**src/rtl/mini_calc_arbiter_if.sv**
```systemverilog
// ---------------------------------------------------------------------------
// mini_calc_arbiter_if
// Bundles the two requester channels and the MiniCalc connection of the
// round-robin calculator arbiter.
//   Req0*/Req1*  : request channel (Valid/Ready, Instr, A, B) per requester
//   Rsp0*/Rsp1*  : response channel (Valid/Ready, A, B) per requester
//   Calc*        : instruction/operands to MiniCalc and its two result words
//   Busy         : arbiter is not idle
// Modports:
//   slave  : the arbiter itself
//   master : requesters plus the calculator (the environment around it)
// ---------------------------------------------------------------------------
interface mini_calc_arbiter_if #(
    parameter int INPUT_BIT_WIDTH = 8,
    parameter int INSTR_BIT_WIDTH = 4
);
    logic                       Req0Valid;
    logic                       Req0Ready;
    logic [INSTR_BIT_WIDTH-1:0] Req0Instr;
    logic [INPUT_BIT_WIDTH-1:0] Req0A;
    logic [INPUT_BIT_WIDTH-1:0] Req0B;
    logic                       Rsp0Valid;
    logic                       Rsp0Ready;
    logic [INPUT_BIT_WIDTH-1:0] Rsp0A;
    logic [INPUT_BIT_WIDTH-1:0] Rsp0B;

    logic                       Req1Valid;
    logic                       Req1Ready;
    logic [INSTR_BIT_WIDTH-1:0] Req1Instr;
    logic [INPUT_BIT_WIDTH-1:0] Req1A;
    logic [INPUT_BIT_WIDTH-1:0] Req1B;
    logic                       Rsp1Valid;
    logic                       Rsp1Ready;
    logic [INPUT_BIT_WIDTH-1:0] Rsp1A;
    logic [INPUT_BIT_WIDTH-1:0] Rsp1B;

    logic [INSTR_BIT_WIDTH-1:0] CalcInstruction;
    logic [INPUT_BIT_WIDTH-1:0] CalcInputA;
    logic [INPUT_BIT_WIDTH-1:0] CalcInputB;
    logic [INPUT_BIT_WIDTH-1:0] CalcOutputA;
    logic [INPUT_BIT_WIDTH-1:0] CalcOutputB;
    logic                       Busy;

    modport slave (
        input  Req0Valid, Req0Instr, Req0A, Req0B, Rsp0Ready,
        input  Req1Valid, Req1Instr, Req1A, Req1B, Rsp1Ready,
        input  CalcOutputA, CalcOutputB,
        output Req0Ready, Rsp0Valid, Rsp0A, Rsp0B,
        output Req1Ready, Rsp1Valid, Rsp1A, Rsp1B,
        output CalcInstruction, CalcInputA, CalcInputB, Busy
    );

    modport master (
        output Req0Valid, Req0Instr, Req0A, Req0B, Rsp0Ready,
        output Req1Valid, Req1Instr, Req1A, Req1B, Rsp1Ready,
        output CalcOutputA, CalcOutputB,
        input  Req0Ready, Rsp0Valid, Rsp0A, Rsp0B,
        input  Req1Ready, Rsp1Valid, Rsp1A, Rsp1B,
        input  CalcInstruction, CalcInputA, CalcInputB, Busy
    );
endinterface

```
**src/rtl/mini_calc_arbiter.sv**
```systemverilog
// ---------------------------------------------------------------------------
// mini_calc_arbiter
// Round-robin scheduler sharing one MiniCalc datapath between two requesters.
// A granted request is latched and driven stable into the calculator for
// CALC_LATENCY cycles; the result pair is then captured and returned to the
// requester that issued it. One transaction in flight at a time.
// Ports:
//   Clk   : clock, all state on rising edge
//   Reset : synchronous, active-high reset
//   bus   : request/response channels, MiniCalc connection, Busy
//           (see mini_calc_arbiter_if)
// ---------------------------------------------------------------------------
module mini_calc_arbiter #(
    parameter int                         INPUT_BIT_WIDTH = 8,
    parameter int                         INSTR_BIT_WIDTH = 4,
    parameter logic [INSTR_BIT_WIDTH-1:0] CODE_INSTR_NOP  = 4'b1111,
    parameter int                         CALC_LATENCY    = 2
) (
    input  logic                   Clk,
    input  logic                   Reset,
    mini_calc_arbiter_if.slave     bus
);

    typedef enum logic [1:0] {
        ST_IDLE    = 2'd0,
        ST_EXEC    = 2'd1,
        ST_RESPOND = 2'd2
    } state_t;

    // Count starts at LATENCY-1 so capture lands at the end of cycle T+LATENCY.
    localparam logic [7:0] COUNT_INIT = 8'(CALC_LATENCY - 1);
    localparam logic [INPUT_BIT_WIDTH-1:0] DATA_ZERO = {INPUT_BIT_WIDTH{1'b0}};

    state_t                     state_r,      state_s;
    logic                       owner_r,      owner_s;
    logic                       last_grant_r, last_grant_s;
    logic [7:0]                 count_r,      count_s;
    logic [INSTR_BIT_WIDTH-1:0] instr_r,      instr_s;
    logic [INPUT_BIT_WIDTH-1:0] op_a_r,       op_a_s;
    logic [INPUT_BIT_WIDTH-1:0] op_b_r,       op_b_s;
    logic [INPUT_BIT_WIDTH-1:0] res_a_r,      res_a_s;
    logic [INPUT_BIT_WIDTH-1:0] res_b_r,      res_b_s;
    logic                       rsp0_valid_r, rsp0_valid_s;
    logic                       rsp1_valid_r, rsp1_valid_s;
    logic                       busy_r,       busy_s;

    logic                       grant_s;
    logic                       req0_ready_s;
    logic                       req1_ready_s;
    logic                       owner_rsp_ready_s;

    // Round-robin pick: a tie goes to whoever was not granted last time.
    always_comb begin
        if (bus.Req0Valid && bus.Req1Valid) begin
            grant_s = ~last_grant_r;
        end else if (bus.Req1Valid) begin
            grant_s = 1'b1;
        end else begin
            grant_s = 1'b0;
        end
    end

    // Ready is gated by Reset so that a request arriving during reset is never accepted.
    assign req0_ready_s = !Reset && (state_r == ST_IDLE) && bus.Req0Valid && !grant_s;
    assign req1_ready_s = !Reset && (state_r == ST_IDLE) && bus.Req1Valid &&  grant_s;

    // Select the response-ready of the requester that owns the transaction.
    always_comb begin
        if (owner_r) begin
            owner_rsp_ready_s = bus.Rsp1Ready;
        end else begin
            owner_rsp_ready_s = bus.Rsp0Ready;
        end
    end

    // Next-state and next-register logic of the transaction FSM.
    always_comb begin
        state_s      = state_r;
        owner_s      = owner_r;
        last_grant_s = last_grant_r;
        count_s      = count_r;
        instr_s      = instr_r;
        op_a_s       = op_a_r;
        op_b_s       = op_b_r;
        res_a_s      = res_a_r;
        res_b_s      = res_b_r;
        rsp0_valid_s = rsp0_valid_r;
        rsp1_valid_s = rsp1_valid_r;
        busy_s       = busy_r;
        case (state_r)
            ST_IDLE: begin
                if (req0_ready_s || req1_ready_s) begin
                    state_s      = ST_EXEC;
                    owner_s      = grant_s;
                    last_grant_s = grant_s;
                    count_s      = COUNT_INIT;
                    busy_s       = 1'b1;
                    if (grant_s) begin
                        instr_s = bus.Req1Instr;
                        op_a_s  = bus.Req1A;
                        op_b_s  = bus.Req1B;
                    end else begin
                        instr_s = bus.Req0Instr;
                        op_a_s  = bus.Req0A;
                        op_b_s  = bus.Req0B;
                    end
                end else begin
                    state_s = ST_IDLE;
                end
            end
            ST_EXEC: begin
                if (count_r != 8'd0) begin
                    count_s = count_r - 8'd1;
                end else begin
                    res_a_s = bus.CalcOutputA;
                    res_b_s = bus.CalcOutputB;
                    state_s = ST_RESPOND;
                    if (owner_r) begin
                        rsp1_valid_s = 1'b1;
                    end else begin
                        rsp0_valid_s = 1'b1;
                    end
                end
            end
            ST_RESPOND: begin
                if (owner_rsp_ready_s) begin
                    // Back to idle: calculator returns to NOP with zero operands.
                    state_s      = ST_IDLE;
                    rsp0_valid_s = 1'b0;
                    rsp1_valid_s = 1'b0;
                    busy_s       = 1'b0;
                    instr_s      = CODE_INSTR_NOP;
                    op_a_s       = DATA_ZERO;
                    op_b_s       = DATA_ZERO;
                end else begin
                    state_s = ST_RESPOND;
                end
            end
            default: begin
                state_s      = ST_IDLE;
                rsp0_valid_s = 1'b0;
                rsp1_valid_s = 1'b0;
                busy_s       = 1'b0;
                instr_s      = CODE_INSTR_NOP;
                op_a_s       = DATA_ZERO;
                op_b_s       = DATA_ZERO;
            end
        endcase
    end

    // FSM state register.
    always_ff @(posedge Clk) begin
        if (Reset) begin
            state_r <= ST_IDLE;
        end else begin
            state_r <= state_s;
        end
    end

    // Arbitration, latched request, captured result and registered outputs.
    always_ff @(posedge Clk) begin
        if (Reset) begin
            owner_r      <= 1'b0;
            last_grant_r <= 1'b1;
            count_r      <= 8'd0;
            instr_r      <= CODE_INSTR_NOP;
            op_a_r       <= DATA_ZERO;
            op_b_r       <= DATA_ZERO;
            res_a_r      <= DATA_ZERO;
            res_b_r      <= DATA_ZERO;
            rsp0_valid_r <= 1'b0;
            rsp1_valid_r <= 1'b0;
            busy_r       <= 1'b0;
        end else begin
            owner_r      <= owner_s;
            last_grant_r <= last_grant_s;
            count_r      <= count_s;
            instr_r      <= instr_s;
            op_a_r       <= op_a_s;
            op_b_r       <= op_b_s;
            res_a_r      <= res_a_s;
            res_b_r      <= res_b_s;
            rsp0_valid_r <= rsp0_valid_s;
            rsp1_valid_r <= rsp1_valid_s;
            busy_r       <= busy_s;
        end
    end

    assign bus.Req0Ready       = req0_ready_s;
    assign bus.Req1Ready       = req1_ready_s;
    assign bus.Rsp0Valid       = rsp0_valid_r;
    assign bus.Rsp1Valid       = rsp1_valid_r;
    assign bus.Rsp0A           = res_a_r;
    assign bus.Rsp0B           = res_b_r;
    assign bus.Rsp1A           = res_a_r;
    assign bus.Rsp1B           = res_b_r;
    assign bus.CalcInstruction = instr_r;
    assign bus.CalcInputA      = op_a_r;
    assign bus.CalcInputB      = op_b_r;
    assign bus.Busy            = busy_r;

endmodule

```
**src/flat_wrapper.sv**
```systemverilog
// flat-port wrapper written by rule: the top's interface ports become plain ports
module mini_calc_arbiter_flat 
#(
    parameter int                         INPUT_BIT_WIDTH = 8,
    parameter int                         INSTR_BIT_WIDTH = 4,
    parameter logic [INSTR_BIT_WIDTH-1:0] CODE_INSTR_NOP  = 4'b1111,
    parameter int                         CALC_LATENCY    = 2
)
  (Clk, Reset, bus_Req0Valid, bus_Req0Instr, bus_Req0A, bus_Req0B, bus_Rsp0Ready, bus_Req1Valid, bus_Req1Instr, bus_Req1A, bus_Req1B, bus_Rsp1Ready, bus_CalcOutputA, bus_CalcOutputB, bus_Req0Ready, bus_Rsp0Valid, bus_Rsp0A, bus_Rsp0B, bus_Req1Ready, bus_Rsp1Valid, bus_Rsp1A, bus_Rsp1B, bus_CalcInstruction, bus_CalcInputA, bus_CalcInputB, bus_Busy);
  mini_calc_arbiter_if #(.INPUT_BIT_WIDTH(INPUT_BIT_WIDTH), .INSTR_BIT_WIDTH(INSTR_BIT_WIDTH)) bus_i ();
  input  logic Clk;
  input  logic Reset;
  input wire logic [$bits(bus_i.Req0Valid)-1:0] bus_Req0Valid;
  input wire logic [$bits(bus_i.Req0Instr)-1:0] bus_Req0Instr;
  input wire logic [$bits(bus_i.Req0A)-1:0] bus_Req0A;
  input wire logic [$bits(bus_i.Req0B)-1:0] bus_Req0B;
  input wire logic [$bits(bus_i.Rsp0Ready)-1:0] bus_Rsp0Ready;
  input wire logic [$bits(bus_i.Req1Valid)-1:0] bus_Req1Valid;
  input wire logic [$bits(bus_i.Req1Instr)-1:0] bus_Req1Instr;
  input wire logic [$bits(bus_i.Req1A)-1:0] bus_Req1A;
  input wire logic [$bits(bus_i.Req1B)-1:0] bus_Req1B;
  input wire logic [$bits(bus_i.Rsp1Ready)-1:0] bus_Rsp1Ready;
  input wire logic [$bits(bus_i.CalcOutputA)-1:0] bus_CalcOutputA;
  input wire logic [$bits(bus_i.CalcOutputB)-1:0] bus_CalcOutputB;
  output wire logic [$bits(bus_i.Req0Ready)-1:0] bus_Req0Ready;
  output wire logic [$bits(bus_i.Rsp0Valid)-1:0] bus_Rsp0Valid;
  output wire logic [$bits(bus_i.Rsp0A)-1:0] bus_Rsp0A;
  output wire logic [$bits(bus_i.Rsp0B)-1:0] bus_Rsp0B;
  output wire logic [$bits(bus_i.Req1Ready)-1:0] bus_Req1Ready;
  output wire logic [$bits(bus_i.Rsp1Valid)-1:0] bus_Rsp1Valid;
  output wire logic [$bits(bus_i.Rsp1A)-1:0] bus_Rsp1A;
  output wire logic [$bits(bus_i.Rsp1B)-1:0] bus_Rsp1B;
  output wire logic [$bits(bus_i.CalcInstruction)-1:0] bus_CalcInstruction;
  output wire logic [$bits(bus_i.CalcInputA)-1:0] bus_CalcInputA;
  output wire logic [$bits(bus_i.CalcInputB)-1:0] bus_CalcInputB;
  output wire logic [$bits(bus_i.Busy)-1:0] bus_Busy;
  assign bus_i.Req0Valid = bus_Req0Valid;
  assign bus_i.Req0Instr = bus_Req0Instr;
  assign bus_i.Req0A = bus_Req0A;
  assign bus_i.Req0B = bus_Req0B;
  assign bus_i.Rsp0Ready = bus_Rsp0Ready;
  assign bus_i.Req1Valid = bus_Req1Valid;
  assign bus_i.Req1Instr = bus_Req1Instr;
  assign bus_i.Req1A = bus_Req1A;
  assign bus_i.Req1B = bus_Req1B;
  assign bus_i.Rsp1Ready = bus_Rsp1Ready;
  assign bus_i.CalcOutputA = bus_CalcOutputA;
  assign bus_i.CalcOutputB = bus_CalcOutputB;
  assign bus_Req0Ready = bus_i.Req0Ready;
  assign bus_Rsp0Valid = bus_i.Rsp0Valid;
  assign bus_Rsp0A = bus_i.Rsp0A;
  assign bus_Rsp0B = bus_i.Rsp0B;
  assign bus_Req1Ready = bus_i.Req1Ready;
  assign bus_Rsp1Valid = bus_i.Rsp1Valid;
  assign bus_Rsp1A = bus_i.Rsp1A;
  assign bus_Rsp1B = bus_i.Rsp1B;
  assign bus_CalcInstruction = bus_i.CalcInstruction;
  assign bus_CalcInputA = bus_i.CalcInputA;
  assign bus_CalcInputB = bus_i.CalcInputB;
  assign bus_Busy = bus_i.Busy;
  mini_calc_arbiter #(.INPUT_BIT_WIDTH(INPUT_BIT_WIDTH), .INSTR_BIT_WIDTH(INSTR_BIT_WIDTH), .CODE_INSTR_NOP(CODE_INSTR_NOP), .CALC_LATENCY(CALC_LATENCY)) u_core (.Clk(Clk), .Reset(Reset), .bus(bus_i));
endmodule
```
**config.mk**
```make
export PLATFORM = ihp-sg13g2
export DESIGN_NAME = mini_calc_arbiter_flat
export DESIGN_NICKNAME = d
export VERILOG_FILES = /design/src/rtl/mini_calc_arbiter_if.sv /design/src/rtl/mini_calc_arbiter.sv /design/src/flat_wrapper.sv
export SDC_FILE = /design/constraint.sdc
export NUM_CORES = 1
export LEC_CHECK = 0
export BUFFER_PORTS_ARGS = -buffer_cell sg13g2_buf_2
export CELL_PAD_IN_SITES_DETAIL_PLACEMENT = 0
export CELL_PAD_IN_SITES_GLOBAL_PLACEMENT = 1
export CORE_ASPECT_RATIO = 1.5
export CORE_MARGIN = 20
export CORE_UTILIZATION = 38
export CTS_BUF_LIST = sg13g2_buf_8 sg13g2_buf_16
export CTS_CLUSTER_DIAMETER = 100
export CTS_CLUSTER_SIZE = 5
export DETAILED_ROUTE_END_ITERATION = 16
export PLACE_DENSITY_LB_ADDON = 0.1
export RECOVER_POWER = 25
export SETUP_SLACK_MARGIN = 0.5
export SLEW_MARGIN = 15
export SYNTH_ARGS = -nofsm -noshare
export SYNTH_HDL_FRONTEND = slang
export SYNTH_SLANG_ARGS = --single-unit
```
**constraint.sdc**
```tcl
create_clock -name Clk -period 1.7 [get_ports Clk]
set_input_delay 0.34 -clock Clk [delete_from_list [all_inputs] [get_ports Clk]]
set_output_delay 0.34 -clock Clk [all_outputs]
set_load 0.1 [all_outputs]
```
After elaboration in Yosys (flattened, before gate mapping)
Index checks and enable logic that the tools add are counted.
{ "word_totals": {"ff_bits": 51, "wordCells": 73, "input_bits": 62} }
{ "op_classes": {"n_eq_ne": 8, "n_reduce_logical": 18, "n_addsub": 1, "bitwise_logic": 4, "muxes": 30} }
{ "op_table": {"columns": ["operator", "n"], "rows": [
  ["$mux 8", 7],
  ["$pmux 8 s3", 2],
  ["$pmux 8 s2", 1],
  ["$mux 4", 3],
  ["$pmux 4 s3", 1],
  ["$mux 1", 10],
  ["$pmux 1 s3", 3],
  ["$reduce_and 4->1", 2],
  ["$reduce_bool 8->1", 1],
  ["$sub 8x1->8 const B", 1],
  ["$logic_and 1x1->1", 6],
  ["$ne 2x1->1 const B", 3],
  ["$ne 2x2->1 const B", 3],
  ["$pmux 2 s3", 1],
  ["$reduce_and 3->1", 2],
  ["$mux 2", 2],
  ["$not 1->1", 4],
  ["$reduce_and 2->1", 2],
  ["$eq 2x1->1 const B", 1],
  ["$eq 2x2->1 const B", 1],
  ["$logic_not 1->1", 2],
  ["$logic_not 2->1", 1],
  ["$reduce_bool 2->1", 1],
  ["$logic_or 1x1->1", 1]
]} }

Logic depth before layout (Yosys ltp)
Gate-level depths: netlist (run 1).
{ "logic_depth": {"ltp_word": 7, "ltp_mapped": 6} }

Worst setup path before layout (run 1)
No wires, ideal clock.
{ "synth_timing": {"path_type": "input -> output", "from": "in Reset", "to": "out bus_Req0Ready", "n_path_buf": 3, "arrival_time_ps": 1692, "cell_stages": 4, "path_slack_ps": -332, "cell_sequence": "buf_1 -> buf_1 -> buf_1 -> nor3_1"} }
{ "synth_via": {"elab_chain_cells": 4} }
{ "synth_lines": {"columns": ["item", "line", "text"], "rows": [
  ["start: declaration", "flat_wrapper.sv:12", "input logic Reset;"],
  ["$logic_not 1->1", "mini_calc_arbiter.sv:64", "assign req0_ready_s = !Reset && (state_r == ST_IDLE) && bus.Req0Valid && !grant_s;"],
  ["$logic_and 1x1->1 (3 in series)", "mini_calc_arbiter.sv:64", null],
  ["end: declaration", "flat_wrapper.sv:25", "output wire logic [$bits(bus_i.Req0Ready)-1:0] bus_Req0Ready;"]
]} }
No other way between the ends.

Worst setup path after layout (run 1)
{ "layout_timing": {"from": "in bus_Req0Valid", "to": "out bus_Req1Ready"} }
{ "layout_via": {"elab_chain_cells": 3} }
{ "layout_lines": {"columns": ["item", "line", "text"], "rows": [
  ["start: declaration", "flat_wrapper.sv:13", "input wire logic [$bits(bus_i.Req0Valid)-1:0] bus_Req0Valid;"],
  ["$logic_and 1x1->1", "mini_calc_arbiter.sv:54", "if (bus.Req0Valid && bus.Req1Valid) begin"],
  ["$mux 1", "mini_calc_arbiter.sv:54", null],
  ["$logic_and 1x1->1", "mini_calc_arbiter.sv:65", "assign req1_ready_s = !Reset && (state_r == ST_IDLE) && bus.Req1Valid && grant_s;"],
  ["end: declaration", "flat_wrapper.sv:29", "output wire logic [$bits(bus_i.Req1Ready)-1:0] bus_Req1Ready;"]
]} }
No other way between the ends.

==> qor.csv, run 1 <==
stage,metric,value,unit
synth,syn_area,4941,um2
floorplanning,fp-row-count,36,
cells_and_area,finalNetCount,549,
critical_path,path_class,in2out,
floorplanning,chipWidth,133.1,um
floorplanning,die_y,179.7,um
critical_path,reg2reg_slack,0.49,ns
sta,min_period,1.258,ns
synth,synth_area_per_cell,16.75,um2
sta,max_freq,0.7949,GHz
cells_and_area,final.fill_count,739,
synth,ys_seq_area_share,50.57,%
cts,root_buffer,buf_8,
hold_path,holdCritStartpoint,u_core.bus.CalcInstruction[3],
sta,rsz0062_at_grt,yes,
placed_design,dp_hpwl,9300,um
routing,antenna_left,0,
floorplanning,ios,119,
critical_path,r2r_end,u_core.bus.Rsp0B[7],
sta,hold_ws,0.2976,ns
sta,finClkSkew,0.003378,ns
routing,first_pass_iters,4,
synth,ys_types,24,
sta,report.final.hold_viol_count,0,
outcome,status,finished clean,
power,power.density,489.1,nW/um2
cts,clk_pin_slew,0.03,ns
grt,antenna_found_initial,0,
floorplanning,fp.coreArea,12610,um2
synth,ys_seq_elements,51,
routing,dr_wl_metal4,218,um
synth,synth_top_area_share,50.57,%
routing,vias,2474,
placed_design,placed_area,6336,um2
cells_and_area,final_util,54.02,%
sta,worst_pin_slew,0.4373,ns
synth,yosysWarnings,1,
grt,use_metal3,9.080,%
cts,cts_buffers,9,
grt,gr-max-usage-layer,Metal2,
cells_and_area,area_growth,37.83,%
critical_path,reg2reg_from,u_core.count_r[0],
critical_path,arrival,0.92,ns
sta,worst_slack,0.4420,ns
power,worst_ir_drop_vdd,3728,uV
routing,via_per_inst,5.049,
critical_path,reg2reg_depth,5,
critical_path,critPathRequiredTime,1.36,ns
floorplanning,initial_core_util,39.19,%
synth,netlist_instances,295,
grt,metal4_usage,0,%
placed_design,dpl.cell_count,451,
hold_path,hold-path-endpoint,u_core.bus.CalcInstruction[3],
critical_path,cp_max_fo,4,
sta,drv_fanout,0,
placed_design,gp_congestion,0.5291,
floorplanning,dieArea,23910,um2
cells_and_area,drive_gt1_share,26.12,%
cells_and_area,diodes,0,
hold_path,min_delay_path_depth,2,
grt,gr-total-overflow,0,
cts,cts.sinks,51,
power,total_leakage_power,397.4,nW
cts,cts_tree,done,
routing,drtIter0Drc,122,
grt,grt_util_metal2,18.89,%
routing,wl,11540,um
floorplanning,taps,0,
sta,setup_tns,0,ns
sta,finalCritPeriodShare,74.00,%
hold_path,hp-class,reg2reg,
cts,htreeDepth,3,
grt,grt_pass1_wl,17170,um
cells_and_area,final_area,6809,um2
placed_design,port-buffer-count,118,
routing,wl_metal2,6746,um
cts,clk_latency,0.18,ns
cells_and_area,stdcell_count,490,
placed_design,place_worst_setup_slack,0.2600,ns
grt,grt_pass1_vias,2535,
cts,clock_path_buffers,2,
routing,routed-wl-metal3,4578,um
critical_path,crit_path_start_kind,primary input,
routing,drc,0,
synth,synth_area_leader_cell,dfrbpq_1,
sta,finalMaxSlewViolations,0,
grt,gr-usage-all-layers,6.651,%
synth,synthTopCellsByArea,"dfrbpq_1 (51%), mux2_1 (7.0%), nor2b_1 (6.2%), a21oi_1 (5.5%), buf_1 (5.0%)",
routing,drt-wirelength-per-cell,23.56,um
power,finalPower,3.330,mW
grt,grt_max_degree,9,
sta,maxSlewHeadroom,82.56,%
sta,setup_violations,0,
critical_path,cp-end-kind,output pin,
run,drv_cap,0,
[how the worst max path moves through the flow]
stage                      startpoint             endpoint  depth (start not counted)
global route        u_core.state_r[1]        bus_Req0Ready                          4
finish                  bus_Req0Valid        bus_Req1Ready                          5
detailed placement  u_core.count_r[0]  u_core.bus.Rsp0B[7]                          5
floorplan               bus_Req0Valid        bus_Req0Ready                          4
global placement    u_core.count_r[0]  u_core.bus.Rsp0B[2]                          5
CTS                 u_core.count_r[3]  u_core.bus.Rsp0B[7]                          5
[Yosys cell counts, drive strengths merged]
| cell | count |
|---|---|
| buf | 36 |
| a21o | 18 |
| o21ai | 24 |
| tiehi | 1 |
| inv | 12 |
| a22oi | 5 |
| dfrbpq | 51 |
| or2 | 2 |
| or4 | 1 |
| a221oi | 1 |
| mux2 | 19 |
| and2 | 5 |
| nor4 | 5 |
| nand3b | 5 |
| nand2b | 1 |
| nor2b | 34 |
| nor3 | 10 |
| nor2 | 9 |
| nand3 | 20 |
| a21oi | 30 |
| nand2 | 6 |
[layout by cell type, fill, tap and decap left out, types with 3 or more instances in the layout]
cell and instances:
buf_2 95, a21oi_1 29, nor4_1 4, and2_2 4
buf_16 3, nand3b_1 5, inv_1 16, nor2_1 9
tiehi 51, buf_1 65, mux2_1 19, dfrbpq_2 6
a22oi_1 5, dfrbpq_1 45, nand3_1 20, nor3_1 8
buf_8 11, nand2_1 5, nor2b_1 34, a21o_1 18
o21ai_1 24
[cells by family after synthesis]
logic type / after synthesis / synth area share (%)
buffers and inverters: 48 / 7.712
and+or+nand+nor: 98 / 18.66
AOI/OAI and AO/OA: 78 / 15.94
other: 1 / 0.1469
muxes: 19 / 6.978
DFF: 51 / 50.57
[sequential cells by signal, indices dropped and copies added, names as in the netlist]
register	cells
u_core.bus.Rsp0B	8
u_core.last_grant_r	1
u_core.owner_r	1
u_core.bus.Rsp0Valid	1
u_core.state_r	2
u_core.bus.CalcInstruction	4
u_core.bus.CalcInputB	8
u_core.bus.CalcInputA	8
u_core.bus.Busy	1
u_core.bus.Rsp0A	8
u_core.bus.Rsp1Valid	1
u_core.count_r	8
[worst max-delay path, stage by stage]
cell and delay, ns:
buf_16 0.06, and2_2 0.08, nor2_1 0.15, and2_2 0.18, buf_16 0.10
[metal layers]
metal	vias up	share of wire, %
Metal1	1380	-
Metal2	1058	58
Metal3	36	40
Metal4	0	1.9
Metal5	-	0
[what timing repair did]
item,CTS,global route
pin swaps,7,8
setup endpoints to repair,33,26
setup buffers,10,15
hold buffers,0,0
resized for setup,14,10
[cell type report]
| class | instances | area, um2 | area share (%) |
|---|---|---|---|
| multi-input combinational | 195 | 2074 | 30.46 |
| sequential | 51 | 2509 | 36.85 |
| clock inverter | 5 | 27.22 | 0.3997 |
| timing repair buffer | 167 | 1546 | 22.70 |
| inverter | 12 | 70.76 | 1.039 |
| clock buffer | 9 | 212.3 | 3.118 |
| tie | 51 | 370.1 | 5.436 |
[power by group]
group          internal (mW)  switching [mW]
combinational          0.253           0.590
clock                  0.398           0.299
sequential              1.75          0.0397
Power figures use the tool's default switching activity.
==> inputs of run 2 (changes only) <==
- clock period: 1.7 -> 1.2 ns (I/O delays scaled with it)
==> qor.csv, run 2 (synthesis results as in run 1) <==
stage,metric,value,unit,change
placed_design,dp_hpwl,9320,um,+0.21%
run,drv_cap,0,,unchanged
cts,root_buffer,buf_8,,
critical_path,crit_slowest_cell,or4_1,,
cts,cts_buffers,9,,unchanged
critical_path,slowest_delay,0.23,ns,+0.05 ns
routing,dr_wl_metal4,119,um,-45%
critical_path,path_buf_inv,1,,-1
sta,rsz0062_at_grt,yes,,
grt,grt_pass1_vias,2746,,+8.3%
routing,first_pass_iters,4,,unchanged
sta,hold_ws,0.2946,ns,-0.002945 ns
cells_and_area,area_growth,71.17,%,
hold_path,hp-class,in2reg,,
cts,cts_tree,done,,
cts,cts.sinks,51,,unchanged
routing,drt-wirelength-per-cell,24.20,um,+2.7%
grt,grt_max_degree,9,,unchanged
power,total_leakage_power,340.3,nW,-14%
sta,finalCritPeriodShare,91.75,%,
critical_path,path_delay_family,simple AND/OR/NAND/NOR gates,,
routing,routed-wl-metal3,4969,um,+8.5%
floorplanning,fp-row-count,36,,unchanged
routing,drc,0,,unchanged
sta,finClkSkew,0.003791,ns,+0.0004131 ns
placed_design,place_worst_setup_slack,0.05353,ns,-0.2065 ns
placed_design,dpl.cell_count,466,,+3.3%
critical_path,crit_path_start_kind,flop,,
cts,htreeDepth,3,,unchanged
routing,drtIter0Drc,108,,-11%
critical_path,arrival,1.16,ns,+0.24 ns
grt,grt_pass1_wl,18980,um,+11%
floorplanning,taps,0,,unchanged
routing,via_per_inst,5.010,,-0.78%
sta,max_freq,0.9083,GHz,
power,power.density,614.9,nW/um2,+26%
floorplanning,die_y,179.7,um,unchanged
sta,setup_tns,0,ns,unchanged
floorplanning,ios,119,,unchanged
routing,vias,2630,,+6.3%
cts,clk_latency,0.18,ns,about the same
routing,wl_metal2,7614,um,+13%
cells_and_area,layout_commonest_cell,buf_2,,
cts,clock_path_buffers,2,,unchanged
sta,setup_violations,0,,unchanged
routing,wl,12700,um,+10%
critical_path,path_cells,or4_1 > nor4_2 > and2_2 > buf_8 > mux2_1,,
cts,clk_pin_slew,0.03,ns,about the same
sta,min_period,1.101,ns,
cells_and_area,finalNetCount,582,,+6.0%
floorplanning,initial_core_util,39.19,%,unchanged
sta,maxSlewHeadroom,81.86,%,-0.70 points
placed_design,port-buffer-count,118,,unchanged
grt,antenna_found_initial,0,,unchanged
critical_path,cp-end-kind,flop,,
sta,worst_slack,0.09905,ns,-0.3429 ns
grt,gr-total-overflow,0,,unchanged
cells_and_area,layout_common_cells,"buf_2 (76), buf_1 (67), tiehi (51), buf_8 (48), dfrbpq_2 (34)",,
routing,antenna_left,0,,unchanged
critical_path,critPathRequiredTime,1.26,ns,-0.10 ns
power,worst_ir_drop_vdd,7985,uV,+110%
sta,drv_fanout,0,,unchanged
cells_and_area,drive_gt1_share,42.86,%,+17 points
power,finalPower,5.200,mW,+56%
sta,worst_pin_slew,0.4549,ns,+0.01755 ns
outcome,status,finished clean,,
sta,finalMaxSlewViolations,0,,unchanged
critical_path,path_class,reg2reg,,
floorplanning,dieArea,23910,um2,unchanged
placed_design,gp_congestion,0.5459,,+3.2%
cells_and_area,diodes,0,,unchanged
critical_path,cp_max_fo,8,,+4
floorplanning,fp.coreArea,12610,um2,unchanged
floorplanning,chipWidth,133.1,um,unchanged
sta,report.final.hold_viol_count,0,,unchanged
cells_and_area,stdcell_count,525,,+7.1%
cells_and_area,final.fill_count,643,,-13%
grt,gr-usage-all-layers,7.289,%,+0.64 points
run 2: changes by cell type in the layout (fill, tap and decap cells not counted), sizes merged:
cell	previous run	this run
buf	176	209
inv	17	19
run 2: through the flow:
| step | cell area [um2] | utilization (%) |
|---|---|---|
| finish | 8457 | 67.08 |
| global route | 8457 | 67.08 |
| CTS | 8246 | 65.41 |
| detailed placement | 6594 | 52.30 |
| global placement | 6579 | 52.19 |
| floorplan | 6198 | - |
run 2: timing repair:
item                                    CTS  global route
endpoints found under the setup margin  108           108
pin swaps                                34            11
gates cloned                              0             0
hold buffers                              0             0
resized for setup                       172            46
setup buffers                            30            13
run 2: power by group:
| group | switching [mW] | internal (mW) |
|---|---|---|
| Sequential | 0.0864 | 2.50 |
| Clock | 0.436 | 0.570 |
| Combinational | 0.912 | 0.697 |
run 2: layout make-up:
type                       count  area (um2)  area share (%)
timing repair buffer         200        2912           34.43
sequential                    51        2560           30.27
multi-input combinational    195        2288           27.05
tie                           51       370.1           4.377
clock buffer                   9       212.3           2.510
inverter                      12       76.20          0.9011
clock inverter                 7       38.10          0.4505
run 2: final timing paths:
kind	startpoint	end	slack [ns]	cells past startpoint
setup / recovery	u_core.count_r[1]	u_core.bus.Rsp0A[0]	0.1	5
hold / removal	bus_Req0Instr[2]	u_core.bus.CalcInstruction[2]	0.29	3
setup reg to reg	u_core.count_r[1]	u_core.bus.Rsp0A[0]	0.1	5
hold reg to reg	u_core.bus.CalcInstruction[2]	u_core.bus.CalcInstruction[2]	0.31	2
run 2: routing by layer:
layer	part of all wire (%)	GRT usage, %
Metal2	60	20.86
Metal3	39	9.824
Metal4	0.94	0
Metal5	0	0
run 2: tightest hold or removal path, delay by kind of cell:
kind,cells,cell delay [ns]
AOI/OAI and AO/OA,2,0.14
buffers and inverters,1,0.06
==> inputs of run 3 (changes only) <==
- CORE_UTILIZATION: 38 -> 35
- SETUP_SLACK_MARGIN: 0.5 -> unset
- clock period: 1.2 -> 0.95 ns (I/O delays scaled with it)
==> qor.csv, run 3 (synthesis results as in run 1) <==
stage,metric,value,unit,change
critical_path,path_class,reg2reg,,
critical_path,slowest_delay,0.22,ns,about the same
power,p_int,4.456,mW,+18%
cts,cts_buffers,9,,unchanged
critical_path,arrival,1.16,ns,about the same
floorplanning,initial_core_util,36.61,%,-2.6 points
routing,drc,0,,unchanged
run,drv_cap,0,,unchanged
critical_path,path_cells,or4_1 > nor4_2 > and2_2 > buf_8 > mux2_1,,
sta,finClkSkew,0.004315,ns,+0.0005240 ns
power,power.density,839.5,nW/um2,+37%
cells_and_area,area_growth,49.03,%,
power,p_sw,1.725,mW,+20%
cells_and_area,final_area,7363,um2,-13%
placed_design,placed_area,6817,um2,+3.4%
placed_design,port-buffer-count,118,,unchanged
grt,grt_pass1_wl,17970,um,-5.3%
grt,antenna_found_initial,0,,unchanged
critical_path,path_buf_inv,1,,unchanged
routing,antenna_left,0,,unchanged
sta,worst_pin_slew,0.2285,ns,-0.2263 ns
power,seqPwrFrac,51.8,%,+2.1 points
critical_path,reg2reg_from,u_core.count_r[3],,
cells_and_area,drive_gt1_share,39.54,%,-3.3 points
hold_path,holdCritStartpoint,bus_Req0Instr[2],,
cells_and_area,layout_commonest_cell,buf_2,,
grt,grt_max_degree,9,,unchanged
routing,vias,2614,,-0.61%
grt,gr-usage-all-layers,6.487,%,-0.80 points
power,power_frac_clock,20.5,%,+1.2 points
sta,max_freq,0.9044,GHz,-0.43%
routing,via_per_inst,5.017,,+0.15%
cells_and_area,layout_common_cells,"buf_2 (136), tiehi (51), buf_1 (42), nor2b_1 (34), dfrbpq_1 (32)",,
routing,drtIter0Drc,97,,-10%
floorplanning,dieArea,25420,um2,+6.3%
cts,cts_tree,done,,
cts,clk_latency,0.18,ns,about the same
outcome,status,finished with violations,,
sta,finalMaxSlewViolations,0,,unchanged
power,total_leakage_power,432.8,nW,+27%
floorplanning,ios,119,,unchanged
power,pwr-share-comb,27.7,%,-3.2 points
placed_design,gp_congestion,0.5417,,-0.77%
sta,report.final.hold_viol_count,0,,unchanged
critical_path,cp-end-kind,flop,,
sta,maxSlewHeadroom,90.89,%,+9.0 points
sta,worst_slack,-0.1557,ns,-0.2548 ns
routing,drt-wirelength-per-cell,23.18,um,-4.2%
sta,min_period,1.106,ns,+0.004768 ns
outcome,failed_checks,negative setup slack,,
sta,setup_violations,41,,+41
cells_and_area,final_util,54.57,%,-13 points
cts,clock_path_buffers,2,,unchanged
critical_path,cp_max_fo,8,,unchanged
placed_design,dp_hpwl,9724,um,+4.3%
power,worst_ir_drop_vdd,10100,uV,+27%
sta,drv_fanout,0,,unchanged
grt,grt_pass1_vias,2721,,-0.91%
placed_design,dpl.cell_count,489,,+4.9%
cells_and_area,diodes,0,,unchanged
hold_path,hp-class,in2reg,,
critical_path,path_delay_family,simple AND/OR/NAND/NOR gates,,
floorplanning,chipWidth,137.0,um,+2.9%
cells_and_area,stdcell_count,521,,-0.76%
floorplanning,fp-row-count,37,,+2.8%
grt,gr-total-overflow,0,,unchanged
power,switching_share,27.91,%,+0.33 points
routing,wl,12080,um,-4.9%
critical_path,critPathRequiredTime,1.01,ns,-0.25 ns
cells_and_area,finalNetCount,578,,-0.69%
critical_path,crit_slowest_cell,or4_1,,
floorplanning,die_y,185.5,um,+3.3%
floorplanning,taps,0,,unchanged
cts,root_buffer,buf_8,,
cts,htreeDepth,3,,unchanged
cts,cts.sinks,51,,unchanged
routing,first_pass_iters,4,,unchanged
cts,clk_pin_slew,0.03,ns,about the same
sta,finalCritPeriodShare,116.4,%,+25 points
cells_and_area,final.fill_count,774,,+20%
critical_path,crit_path_start_kind,flop,,
sta,rsz0062_at_grt,yes,,
floorplanning,fp.coreArea,13490,um2,+7.0%
critical_path,startpoint,u_core.count_r[3],,
[run 3: final timing paths]
path	end	slack, ns	depth (start not counted)
worst min register to register	u_core.bus.Rsp1Valid	0.29	2
worst max-delay path	u_core.bus.Rsp0B[4]	-0.16	5
worst min-delay path	u_core.bus.CalcInstruction[2]	0.25	3
worst max register to register	u_core.bus.Rsp0B[4]	-0.16	5
[run 3: worst reg2reg max path, stage delays in order (launching register included)]
cell,delay (ns)
dfrbpq_2,0.18
or4_1,0.22
nor4_2,0.12
and2_2,0.19
buf_8,0.11
mux2_1,0.16
[run 3: layer usage]
| metal | wire length, um | global-route usage, % | vias to the layer above |
|---|---|---|---|
| Metal1 | - | - | 1441 |
| Metal2 | 6954 | 17.50 | 1142 |
| Metal3 | 4968 | 9.573 | 29 |
| Metal4 | 151 | 0 | 2 |
| Metal5 | 1 | 0 | - |
[run 3: what timing repair did]
item,CTS,global route
pin swaps,26,16
gates resized for setup,14,18
gates cloned,0,0
setup buffers,8,8
setup endpoints to repair,49,51
hold buffers,0,0
[run 3: layout make-up]
class / instances / area [um2] / area share (%)
sequential: 51 / 2533 / 34.40
multi-input combinational: 195 / 2165 / 29.40
timing repair buffer: 196 / 1980 / 26.89
tie: 51 / 370.1 / 5.027
clock buffer: 9 / 212.3 / 2.883
inverter: 12 / 65.32 / 0.8871
clock inverter: 7 / 38.10 / 0.5175
[run 3: through the flow]
stage,total power [mW],TNS (ns),hold WS [ns],setup slack [ns]
finish,6.181,-3.186,0.2515,-0.1557
CTS,6.188,-3.272,0.2288,-0.1624
detailed placement,4.846,-5.100,0.2874,-0.2011
global placement,4.837,-4.862,0.2861,-0.1897
global route,6.421,-5.849,0.2453,-0.2028
floorplan,4.404,-2.722,0.2935,-0.1787
[run 3: power groups by stage]
stage	registers [mW]	clock network, mW	logic (mW)
3_5_place_dp	3.23	0	1.62
4_1_cts	3.20	1.31	1.67
3_3_place_gp	3.22	0	1.61
2_1_floorplan	3.72	0	0.681
5_1_grt	3.21	1.40	1.81
6_report	3.20	1.27	1.71
